`src/rtl/fp_pkg.sv`:
```
// Shared types and defaults for the FP add arbiter slice.
package fp_pkg;

    localparam int unsigned FP_WIDTH    = 32;
    localparam int unsigned DEF_LATENCY = 4;
    localparam int unsigned DEF_DEPTH   = 4;

    typedef logic req_id_t;
    typedef logic [FP_WIDTH-1:0] fp_word_t;

    // One tracker stage: whether an issue happened and who issued it
    typedef struct packed {
        logic    valid;
        req_id_t id;
    } tag_t;

endpackage

```
`src/rtl/fp_resp_fifo.sv`:
```
// First-word-fall-through result FIFO; head is zero while empty.
module fp_resp_fifo
    import fp_pkg::*;
#(
    parameter int unsigned DEPTH = DEF_DEPTH
) (
    input  logic     clk,
    input  logic     rst,
    input  logic     push,
    input  fp_word_t push_data,
    input  logic     pop,
    output logic     valid,
    output fp_word_t head,
    output logic     full
);

    localparam int unsigned AW = $clog2(DEPTH);
    localparam int unsigned CW = $clog2(DEPTH + 1);

    fp_word_t        mem [DEPTH];
    logic [AW-1:0]   wr_ptr;
    logic [AW-1:0]   rd_ptr;
    logic [CW-1:0]   count;
    logic            do_push;
    logic            do_pop;

    assign valid   = (count != '0);
    assign full    = (count == CW'(DEPTH));
    assign do_push = push && !full;
    assign do_pop  = pop && valid;
    assign head    = valid ? mem[rd_ptr] : '0;

    always_ff @(posedge clk or posedge rst) begin
        if (rst) begin
            wr_ptr <= '0;
            rd_ptr <= '0;
            count  <= '0;
        end else begin
            if (do_push) wr_ptr <= wr_ptr + 1'b1;
            if (do_pop)  rd_ptr <= rd_ptr + 1'b1;
            case ({do_push, do_pop})
                2'b10:   count <= count + 1'b1;
                2'b01:   count <= count - 1'b1;
                default: count <= count;
            endcase
        end
    end

    // Storage needs no reset: head is masked until an entry is written
    always_ff @(posedge clk) begin
        if (do_push) mem[wr_ptr] <= push_data;
    end

endmodule

```
`src/rtl/fp_add_arbiter.sv`:
```
// Round-robin, credit-throttled sharing of one fixed-latency FP add pipeline
// between two requesters, with tag tracking and per-requester result FIFOs.
module fp_add_arbiter
    import fp_pkg::*;
#(
    parameter int unsigned LATENCY = DEF_LATENCY,
    parameter int unsigned DEPTH   = DEF_DEPTH
) (
    input  logic                clk,
    input  logic                rst,
    input  logic                in0_valid,
    input  logic [FP_WIDTH-1:0] in0_a,
    input  logic [FP_WIDTH-1:0] in0_b,
    output logic                in0_ready,
    input  logic                in1_valid,
    input  logic [FP_WIDTH-1:0] in1_a,
    input  logic [FP_WIDTH-1:0] in1_b,
    output logic                in1_ready,
    output logic                pipe_valid,
    output logic [FP_WIDTH-1:0] pipe_a,
    output logic [FP_WIDTH-1:0] pipe_b,
    input  logic                pipe_res_valid,
    input  logic [FP_WIDTH-1:0] pipe_res,
    output logic                out0_valid,
    output logic [FP_WIDTH-1:0] out0_data,
    input  logic                out0_ready,
    output logic                out1_valid,
    output logic [FP_WIDTH-1:0] out1_data,
    input  logic                out1_ready,
    output logic                busy,
    output logic                err
);

    localparam int unsigned CW = $clog2(DEPTH + 1);

    logic [CW-1:0] credit0;
    logic [CW-1:0] credit1;
    logic          ptr;
    logic          err_q;
    tag_t          trk [LATENCY];
    tag_t          trk_out;
    tag_t          issue_tag;
    logic          elig0, elig1;
    logic          grant0, grant1;
    logic          push0, push1;
    logic          pop0, pop1;
    logic          full0, full1;

    // Grant is suppressed during reset so no handshake leaks out
    assign elig0 = in0_valid && (credit0 != '0) && !rst;
    assign elig1 = in1_valid && (credit1 != '0) && !rst;

    always_comb begin
        grant0 = 1'b0;
        grant1 = 1'b0;
        if (elig0 && elig1) begin
            grant0 = !ptr;
            grant1 = ptr;
        end else begin
            grant0 = elig0;
            grant1 = elig1;
        end
    end

    assign in0_ready  = grant0;
    assign in1_ready  = grant1;
    assign pipe_valid = grant0 || grant1;
    assign pipe_a     = grant0 ? in0_a : (grant1 ? in1_a : '0);
    assign pipe_b     = grant0 ? in0_b : (grant1 ? in1_b : '0);

    always_comb begin
        issue_tag       = '0;
        issue_tag.valid = pipe_valid;
        issue_tag.id    = grant1;
    end

    // Tag shift register aligned with the pipeline's fixed latency
    always_ff @(posedge clk or posedge rst) begin
        if (rst) begin
            for (int unsigned i = 0; i < LATENCY; i++) trk[i] <= '0;
        end else begin
            trk[0] <= issue_tag;
            for (int unsigned i = 1; i < LATENCY; i++) trk[i] <= trk[i-1];
        end
    end

    assign trk_out = trk[LATENCY-1];
    // Untracked results are only flagged, never buffered
    assign push0   = pipe_res_valid && trk_out.valid && (trk_out.id == 1'b0);
    assign push1   = pipe_res_valid && trk_out.valid && (trk_out.id == 1'b1);
    assign pop0    = out0_valid && out0_ready;
    assign pop1    = out1_valid && out1_ready;

    always_ff @(posedge clk or posedge rst) begin
        if (rst) begin
            credit0 <= CW'(DEPTH);
            credit1 <= CW'(DEPTH);
            ptr     <= 1'b0;
            err_q   <= 1'b0;
        end else begin
            if (grant0 && !pop0 && credit0 != '0)                credit0 <= credit0 - 1'b1;
            else if (pop0 && !grant0 && credit0 != CW'(DEPTH))   credit0 <= credit0 + 1'b1;
            if (grant1 && !pop1 && credit1 != '0)                credit1 <= credit1 - 1'b1;
            else if (pop1 && !grant1 && credit1 != CW'(DEPTH))   credit1 <= credit1 + 1'b1;
            if (grant0)      ptr <= 1'b1;
            else if (grant1) ptr <= 1'b0;
            if ((pipe_res_valid != trk_out.valid) || (push0 && full0) || (push1 && full1))
                err_q <= 1'b1;
        end
    end

    assign busy = (credit0 != CW'(DEPTH)) || (credit1 != CW'(DEPTH));
    assign err  = err_q;

    fp_resp_fifo #(.DEPTH(DEPTH)) u_fifo0 (
        .clk       (clk),
        .rst       (rst),
        .push      (push0),
        .push_data (pipe_res),
        .pop       (pop0),
        .valid     (out0_valid),
        .head      (out0_data),
        .full      (full0)
    );

    fp_resp_fifo #(.DEPTH(DEPTH)) u_fifo1 (
        .clk       (clk),
        .rst       (rst),
        .push      (push1),
        .push_data (pipe_res),
        .pop       (pop1),
        .valid     (out1_valid),
        .head      (out1_data),
        .full      (full1)
    );

endmodule

```
`config.mk`:
```
export PLATFORM = asap7
export DESIGN_NAME = fp_add_arbiter
export DESIGN_NICKNAME = d
export VERILOG_FILES = /design/src/rtl/fp_pkg.sv /design/src/rtl/fp_resp_fifo.sv /design/src/rtl/fp_add_arbiter.sv
export SDC_FILE = /design/constraint.sdc
export NUM_CORES = 1
export LEC_CHECK = 0
export BUFFER_PORTS_ARGS = -buffer_cell BUFx2_ASAP7_75t_R
export CAP_MARGIN = 30
export CORE_UTILIZATION = 46
export CORNER = BC
export CTS_CLUSTER_DIAMETER = 20
export CTS_CLUSTER_SIZE = 28
export DETAILED_ROUTE_END_ITERATION = 16
export PLACE_DENSITY = 0.8
export SKIP_LAST_GASP = 1
export SLEW_MARGIN = 10
export SYNTH_ARGS = -nofsm -noshare
export SYNTH_HDL_FRONTEND = slang
export SYNTH_HIERARCHICAL = 1
export SYNTH_MINIMUM_KEEP_SIZE = 0
export SYNTH_SLANG_ARGS = --single-unit
```
`constraint.sdc`:
```
# times in ps, capacitances in fF
create_clock -name clk -period 630 [get_ports clk]
set_input_delay 94.5 -clock clk [delete_from_list [all_inputs] [get_ports clk]]
set_output_delay 94.5 -clock clk [all_outputs]
set_load 1 [all_outputs]
```
==> run metrics, run 1 <==
status complete, no violations; Worst Hold Class reg -> reg; Detail Route Antenna Nets 0; worst relative slew slack 31.7%; clk slew on worst S/H paths 23 ps; num ports 302; # diodes 0; DIE HEIGHT 23.3 um; vias in the first global route 13600; Crit path required time 536 ps; Cell Count, Final, Fillers Out 1977; grt ovf 0; postcts setup bufs 0; Reg2Reg Setup Slack 329 ps; syn avg cell area 0.131 sq um; Routed WL 4680 um; largest net degree at the start of global routing 79; CTS tree built; placed wire-length estimate 3300 um; PD cells 15900 nW/um^2; Critical Path End out1_data[10]; placed insts 1959; DR pass1 iterations 4; Leak Pwr 132 nW; DRC viols 0; Seq/Total Area, Yosys 41.3%; total number of vias 14800; yosys warns 34; Total GRT Usage 10.1%; Routed M2 length 1670 um; max layer used M7; die area 542 sq um; hold wc startpoint trk[5]; most frequent cells in the layout BUFx2 (303), DFFHQNx1 (256), NOR2x1 (199); Hold-fix buffers, CTS 0; cts repair resizes 0; CTS sink count 286; Clock Tree Buf Depth 3; endpoints failing setup 0; Area Overhead vs Synth 9.29%; reg-to-reg critical path startpoint u_fifo0/wr_ptr[1]; IO Port Bufs 301; Final Hold Viols 0; max_cap viols 0; first-pass GRT wire length 7120 um; worst-skew pair later-pin latency 71 ps; worst reg2reg path endpoint u_fifo0/mem[2][13]; htree depth 1; Power Total 3.62 mW; DRT iter0 DRCs 476; Setup TNS 0 ps; CP arrival 400 ps; fin area 228 sq um; die width 23.3 um; mapped cell area 208 sq um; Post-synth ARST share 10.5%; Peak VDD IR 0.00608 V; Fin Clk Skew 7.50 ps; category of the critical setup timing path reg -> out; Core Region 447 sq um; share of post-route cells with drive strength above 1 39.7%; Syn Inst Count 1595; fin worst setup slack 136 ps; fin. max-slew vios 0; Max Clk Rate 2020 MHz; Tmin final 494 ps; GP Congestion 0.681; M3 Wirelength 2290 um; effective utilization at floorplan 46.6%; ys flop type DFFHQNx1; crit-path max FO 34; dpl ws 186 ps; Slew @ Worst Pin 219 ps; post-synthesis cell type count 38; commonest non-fill, non-tap cell in the layout BUFx2; period utilization 78.4%; worst setup path start u_fifo1/rd_ptr[1]; RSZ-0062 raised after global routing false; critical path capture point type primary output; area of placed instances 225 sq um; Cell Rows 78; Synth Register Bits 286; Vias per Instance 7.48; Num CTS Buffers 14; routed len/inst 2.37 um; R2R cell count 5; Final nets 1986; CTS root buf BUFx4; CP Launch Type flop; WL M4 522 um
-- metrics by stage --
step,hold slack [ps],util [%]
6_report,26.7,50.9
4_1_cts,28.6,50.9
3_5_place_dp,31.2,50.3
2_1_floorplan,30.8,-
5_1_grt,26.3,50.9
3_3_place_gp,31.1,49.9
-- cells by family after synthesis --
group	count (synthesis)	share of synthesized area (%)
AO/OA/AOI/OAI	611	31.1
XOR/XNOR	15	1.16
buffers and inverters	304	10.4
flip-flops	286	41.3
other	3	0.0630
AND/OR/NAND/NOR	376	16.0
-- where the power goes --
| part | internal [mW] | switching, mW | leakage (nW) |
|---|---|---|---|
| Combinational | 0.988 | 0.708 | 88.4 |
| Sequential | 1.28 | 0.326 | 41.2 |
| Clock | 0.107 | 0.210 | 2.41 |
-- area by class of cell --
type                    instances  area, sq um
clock buffers                  17         2.55
clock inverters                 1        0.437
fillers                      2186          219
inverters                     166         7.35
multi-input cells            1002          101
flip-flops and latches        286         86.0
well taps                     156         4.55
tie cells                      30         1.31
repair buffers                319         24.9
-- how the worst min path moves through the flow --
stage	end	slack (ps)	cells past startpoint
after global placement	trk[4]	31	1
after detailed placement	trk[4]	31	1
after floorplan	trk[0]	31	1
after CTS	trk[3]	29	1
final	trk[3]	27	1
after global routing	trk[3]	26	1
-- Yosys cell counts (2+ instances only) --
cell | n | share of area (%)
DFFHQNx1 | 256 | 36
AND3x1 | 9 | 0.38
AO32x1 | 25 | 1.4
OAI21x1 | 2 | 0.11
XNOR2x2 | 13 | 1.0
NOR2x1 | 199 | 8.4
OR2x2 | 3 | 0.13
OA211x2 | 142 | 8.0
TIEHIx1 | 3 | 0.063
DFFASRHQNx1 | 30 | 5.5
OR5x1 | 2 | 0.11
AO32x2 | 40 | 2.5
BUFx4f | 4 | 0.22
OA21x2 | 67 | 3.3
AOI21x1 | 66 | 3.7
AO21x1 | 161 | 6.8
AND2x4 | 2 | 0.14
NAND2x1 | 139 | 5.8
OR3x1 | 8 | 0.34
INVx1 | 164 | 3.4
BUFx3 | 17 | 0.71
AND2x2 | 8 | 0.34
BUFx2 | 75 | 2.6
AO21x2 | 105 | 5.1
BUFx4 | 2 | 0.098
BUFx12f | 7 | 0.88
BUFx6f | 33 | 2.3
INVx4 | 2 | 0.084
NAND2x2 | 2 | 0.14
-- routing by layer --
| metal | vias to the layer above | GRT usage (%) |
|---|---|---|
| M7 | - | 0.281 |
| M6 | 2 | 0 |
| M5 | 2 | 2.41 |
| M4 | 144 | 3.77 |
| M3 | 970 | 21.2 |
| M2 | 7869 | 21.8 |
| M1 | 5810 | - |
-- state kept, by name, summed over array words and instances (netlist names) --
signal and count:
trk 8, u_fifo0/rd_ptr 2, u_fifo1/mem 128, u_fifo0/wr_ptr 2, u_fifo0/mem 128, credit0 3, credit1 3, err 1
u_fifo1/rd_ptr 2, u_fifo0/count 3, u_fifo1/wr_ptr 2, ptr 1, u_fifo1/count 3
-- critical path, cell delays in order, from the launching register on --
cell,delay [ps]
DFFASRHQNx1,115
INVx1,105
OA211x2,66
OA21x2,17
BUFx2,14
No activity file was read; power rests on OpenSTA's default activity.
==> run 2, diff against run 1 <==
--- a/config.mk
+++ b/config.mk
@@ -12,7 +12,7 @@
 export CTS_CLUSTER_DIAMETER = 20
 export CTS_CLUSTER_SIZE = 28
 export DETAILED_ROUTE_END_ITERATION = 16
-export PLACE_DENSITY = 0.8
+export PLACE_DENSITY = 0.83
 export SKIP_LAST_GASP = 1
 export SLEW_MARGIN = 10
 export SYNTH_ARGS = -nofsm -noshare
==> constraint.sdc (replaced) <==
# times in ps, capacitances in fF
create_clock -name clk -period 434 [get_ports clk]
set_input_delay 65.1 -clock clk [delete_from_list [all_inputs] [get_ports clk]]
set_output_delay 65.1 -clock clk [all_outputs]
set_load 1 [all_outputs]
==> run 2 against run 1 <==
Register-to-register slack worse by 190 ps. Final area down 0.35%. Routed wire length up 4.6%. Core utilization down 0.18 points. Critical path depth unchanged. Critical path type unchanged. Critical endpoint is now out1_data[9]. Largest power group unchanged.
==> run metrics, run 2 (synthesis gave the netlist of run 1 again) <==
Worst Hold Class in -> async; endpoints failing setup 0 (unchanged); Hold-fix buffers, CTS 0 (unchanged); vias in the first global route 13700 (+0.87%); Routed WL 4890 um (+4.6%); DRC viols 0 (unchanged); Fin Clk Skew 5.64 ps (-1.86 ps); CP Cell Sequence NAND2x1 -> BUFx3 -> OA21x2 -> BUFx2; most frequent cells in the layout BUFx2 (303), DFFHQNx1 (256), NOR2x1 (199); Detail Route Antenna Nets 0 (unchanged); effective utilization at floorplan 46.6% (unchanged); critical path capture point type primary output; CTS root buf BUFx4; Total GRT Usage 10.5% (+0.39 points); num ports 302 (unchanged); crit-path max cell delay 83 ps (-33 ps); PD cells 23100 nW/um^2 (+45%); Peak VDD IR 0.00856 V (+41%); Num CTS Buffers 14 (unchanged); DRT iter0 DRCs 410 (-14%); CP max-delay cell NAND2x1; CP Launch Type flop; die width 23.3 um (unchanged); worst-skew pair later-pin latency 70 ps (-2 ps); Cell Rows 78 (unchanged); fin. max-slew vios 0 (unchanged); GR Util M2 21.8% (+0.028 points); M3 usage 21.0% (-0.18 points); IO Port Bufs 301 (unchanged); Final Hold Viols 0 (unchanged); top flop regs u_fifo0/mem x128, u_fifo1/mem x128, trk x8; grt ovf 0 (unchanged); Area Overhead vs Synth 8.92%; worst relative slew slack 32.5% (+0.82 points); filler instances 2082 (-4.8%); postcts setup bufs 0 (unchanged); M4 GRT Util 3.94% (+0.17 points); Slew @ Worst Pin 216 ps (-2.64 ps); Vias per Instance 7.51 (+0.36%); Power Total 5.24 mW (+45%); Setup TNS 0 ps (unchanged); # diodes 0 (unchanged); cts repair resizes 0 (unchanged); Max Clk Rate 2690 MHz; crit-path max FO 22 (-35%); period utilization 85.6%; Crit path required time 369 ps (-167 ps); Final nets 1989 (+0.15%); RSZ-0062 raised after global routing false; routed len/inst 2.47 um (+4.4%); Leak Pwr 131 nW (-1.0%); DIE HEIGHT 23.3 um (unchanged); DR pass1 iterations 4 (unchanged); placed wire-length estimate 3490 um (+5.9%); CTS sink count 286 (unchanged); clk slew on worst S/H paths 24 ps (about the same); htree depth 1 (unchanged); Core Region 447 sq um (unchanged); GP Congestion 0.781 (+15%); CTS tree built; die area 542 sq um (unchanged); max_cap viols 0 (unchanged); Tmin final 372 ps; Top Usage Layer GRT M2; share of post-route cells with drive strength above 1 39.8% (+0.099 points); largest net degree at the start of global routing 98 (+24%); Clock Tree Buf Depth 3 (unchanged); first-pass GRT wire length 7290 um (+2.4%); commonest non-fill, non-tap cell in the layout BUFx2; category of the critical setup timing path reg -> out; CP arrival 306 ps (-93 ps); status complete, no violations; total number of vias 14900 (+0.51%)
[run 2: cell types whose count changed in the layout (fill, tap and decap cells not counted)]
| cell | previous run | this run |
|---|---|---|
| BUFx12 | 2 | 0 |
| BUFx12f | 1 | 0 |
| BUFx16f | 3 | 0 |
| BUFx3 | 8 | 15 |
| BUFx6f | 4 | 6 |
[run 2: final cells by class]
| class | instances | area [sq um] | share of cell area [%] |
|---|---|---|---|
| Clock inverter | 1 | 0.437 | 0.193 |
| Sequential cell | 286 | 86.0 | 37.9 |
| Tap cell | 156 | 4.55 | 2.00 |
| Multi-Input combinational cell | 1002 | 101 | 44.3 |
| Clock buffer | 17 | 2.55 | 1.12 |
| Timing Repair Buffer | 322 | 24.1 | 10.6 |
| Tie cell | 30 | 1.31 | 0.578 |
| Inverter | 166 | 7.35 | 3.24 |
[run 2: final timing paths]
check                      depth (start not counted)  slack (ps)                 to             start
setup / recovery                                   4          62       out1_data[9]  u_fifo1/count[2]
hold / removal                                     2           4             trk[2]               rst
setup reg to reg                                   7         134   u_fifo0/count[1]  u_fifo0/count[2]
hold reg to reg                                    1          26             trk[3]            trk[5]
max in group asynchronous                          2         401         credit1[2]               rst
min in group clk                                   2          16  u_fifo1/mem[3][3]       pipe_res[3]
[run 2: metal layers]
metal / wire length (um) / vias up
M1: - / 5816
M4: 571 / 157
M5: 331 / 8
M7: 30 / -
M6: 0 / 6
M2: 1670 / 7823
M3: 2280 / 1063
[run 2: per-stage QoR]
| stage | setup slack [ps] | instances | hold WS, ps | cell area, sq um | utilization, % |
|---|---|---|---|---|---|
| floorplan | 170 | 1622 | 30.8 | 210 | - |
| global placement | 125 | 1962 | 31.0 | 224 | 50.1 |
| detailed placement | 120 | 1962 | 31.4 | 224 | 50.1 |
| CTS | 64.0 | 1980 | 2.57 | 227 | 50.8 |
| global route | 53.5 | 1980 | 1.98 | 227 | 50.8 |
| finish | 62.4 | 1980 | 3.77 | 227 | 50.8 |
[run 2: power by group]
part,leakage (nW),internal (mW),switching [mW]
clock,2.41,0.155,0.304
combinational,87.1,1.41,1.09
sequential,41.2,1.86,0.414
[run 2: critical path: cells and delay by family, from the launching register on]
kind / cells / cell delay [ps]
AO/OA/AOI/OAI: 1 / 21
buffers and inverters: 2 / 53
flip-flops: 1 / 72
AND/OR/NAND/NOR: 1 / 83
==> run 3, diff against run 2 <==
--- a/config.mk
+++ b/config.mk
@@ -7,6 +7,7 @@
 export LEC_CHECK = 0
 export BUFFER_PORTS_ARGS = -buffer_cell BUFx2_ASAP7_75t_R
 export CAP_MARGIN = 30
+export CORE_ASPECT_RATIO = 1.5
 export CORE_UTILIZATION = 46
 export CORNER = BC
 export CTS_CLUSTER_DIAMETER = 20
==> run 3 against run 2 <==
Setup slack got worse by 23 ps. Critical endpoint is now out0_data[3]. Register-to-register slack improved by 2 ps. Core utilization rose by 0.49 points. Critical path type unchanged. Clock power rose by 39%. Combinational power barely moved. Clock skew rose by 0.41 ps. Largest cell class unchanged. Highest routed layer unchanged. Critical path depth rose by 1. Routed wire length fell by 0.96%. Final area rose by 1.5%. Global-route usage barely moved. Sequential power barely moved.
==> run metrics, run 3 (synthesis gave the netlist of run 1 again) <==
area of placed instances 225 sq um (+0.57%); Reg area 86.0 sq um (unchanged); fin worst setup slack 39.7 ps (-22.7 ps); dpl ws 120 ps (-0.456 ps); Hold-fix buffers, CTS 0 (unchanged); CTS root buf BUFx8; core occupancy in the finished layout 51.3% (+0.49 points); vias in the first global route 14000 (+2.3%); placed wire-length estimate 3490 um (about the same); max_cap viols 0 (unchanged); P_sw 1.84 mW (+1.9%); DRT iter0 DRCs 515 (+26%); Clock Tree Buf Depth 3 (unchanged); Final Hold Viols 0 (unchanged); Max Clk Rate 2540 MHz (-5.8%); Power Total 5.43 mW (+3.8%); DR pass1 iterations 4 (unchanged); CP max-delay cell DFFASRHQNx1; Crit path required time 369 ps (about the same); CP Cell Sequence BUFx6f -> NAND2x1 -> OA211x2 -> OA21x2 -> BUFx2; Slew @ Worst Pin 302 ps (+86.0 ps); category of the critical setup timing path reg -> out; Routed WL 4840 um (-0.96%); endpoints failing setup 0 (unchanged); critical path capture point type primary output; Routed M2 length 1580 um (-5.7%); Detail Route Antenna Nets 0 (unchanged); share of post-route cells with drive strength above 1 39.9% (+0.066 points); routed len/inst 2.40 um (-2.8%); Clk pwr share 11.8% (+3.0 points); fin area 230 sq um (+1.5%); Setup TNS 0 ps (unchanged); worst relative slew slack 5.60% (-27 points); Num CTS Buffers 14 (unchanged); die width 19.4 um (-17%); PD cells 23600 nW/um^2 (+2.3%); Sw Ratio 33.9% (-0.61 points); Cell Count, Final, Fillers Out 2018 (+1.9%); largest net degree at the start of global routing 113 (+15%); top flop regs u_fifo0/mem x128, u_fifo1/mem x128, trk x8; M3 Wirelength 2440 um (+7.0%); CP Launch Type flop; crit-path max cell delay 47 ps (-35 ps); Pint 3.59 mW (+4.8%); # diodes 0 (unchanged); grt ovf 0 (unchanged); worst-skew pair later-pin latency 65 ps (-5 ps); period utilization 90.9% (+5.2 points); Area Overhead vs Synth 10.5%; Tmin final 394 ps (+22.7 ps); CTS tree built; IO Port Bufs 301 (unchanged); RSZ-0062 raised after global routing false; CP arrival 329 ps (+23 ps); htree depth 1 (unchanged); CTS sink count 286 (unchanged); most frequent cells in the layout BUFx2 (305), DFFHQNx1 (256), NOR2x1 (199); filler instances 2115 (+1.6%); hold_ws 10.7 ps (+6.95 ps); placed insts 1998 (+1.8%); crit-path max FO 112 (+410%); DRC viols 0 (unchanged); Worst Hold Class in -> async; Peak VDD IR 0.00615 V (-28%); Total GRT Usage 10.5% (about the same); postcts setup bufs 0 (unchanged); area of the multi-input gates 101 sq um (unchanged); Final nets 1989 (unchanged); die area 544 sq um (+0.33%); GP Congestion 0.730 (-6.5%); WL M4 546 um (-4.4%); Leak Pwr 133 nW (+2.1%); num ports 302 (unchanged); Logic pwr share 46.2% (-1.6 points); Vias per Instance 7.27 (-3.2%); cts repair resizes 0 (unchanged); total number of vias 14700 (-1.3%); Core Region 449 sq um (+0.53%); sequential power share 42.1% (-1.4 points); first-pass GRT wire length 7300 um (+0.25%); commonest non-fill, non-tap cell in the layout BUFx2; clk slew on worst S/H paths 17 ps (-7 ps); Fin Clk Skew 6.05 ps (+0.408 ps); fin. max-slew vios 0 (unchanged); DIE HEIGHT 28.1 um (+21%); effective utilization at floorplan 46.4% (-0.25 points); status complete, no violations; Cell Rows 96 (+23%)
## run 3: changes by cell type in the layout (fill, tap and decap cells not counted)
cell,delta
BUFx4,-3
BUFx16f,+13
BUFx3,-1
BUFx2,+2
BUFx8,-9
## run 3: final cells by class
type / instances / area share, %
inverters: 166 / 3.19
clock buffers: 19 / 2.03
multi-input cells: 1002 / 43.7
clock inverters: 1 / 0.190
flip-flops and latches: 286 / 37.4
tie cells: 30 / 0.570
well taps: 192 / 2.43
repair buffers: 322 / 10.6
## run 3: metal layers
| layer | track usage [%] | part of all wire, % | vias to the layer above |
|---|---|---|---|
| M1 | - | - | 5819 |
| M5 | 3.46 | 4.5 | 8 |
| M2 | 20.4 | 33 | 7738 |
| M6 | 0 | 0.021 | 8 |
| M7 | 1.03 | 1.1 | - |
| M3 | 22.7 | 50 | 979 |
| M4 | 3.92 | 11 | 121 |
## run 3: worst max-delay path, delay by kind of cell (launching register included)
kind / cells / cell delay [ps]
buffers and inverters: 2 / 39
AND/OR/NAND/NOR: 1 / 44
AO/OA/AOI/OAI: 2 / 42
flip-flops: 1 / 47
## run 3: power by group through the flow
stage / Combinational (mW) / Clock [mW] / Sequential [mW]
after floorplan: 2.17 / 0 / 2.27
after global placement: 2.45 / 0 / 2.31
after detailed placement: 2.48 / 0 / 2.32
after CTS: 2.49 / 0.642 / 2.29
after global routing: 2.62 / 0.668 / 2.31
final: 2.51 / 0.639 / 2.29
## run 3: path summary, 6_finish.rpt
| path | slack, ps | end | cells after the start | from |
|---|---|---|---|---|
| setup / recovery | 40 | out0_data[3] | 5 | u_fifo0/rd_ptr[0] |
| hold / removal | 11 | credit0[1] | 2 | rst |
| setup reg to reg | 136 | u_fifo0/count[2] | 7 | u_fifo0/count[0] |
| hold reg to reg | 32 | trk[4] | 1 | trk[6] |
| max in group asynchronous | 392 | credit1[2] | 2 | rst |
| min in group clk | 24 | u_fifo1/mem[2][29] | 2 | pipe_res[29] |
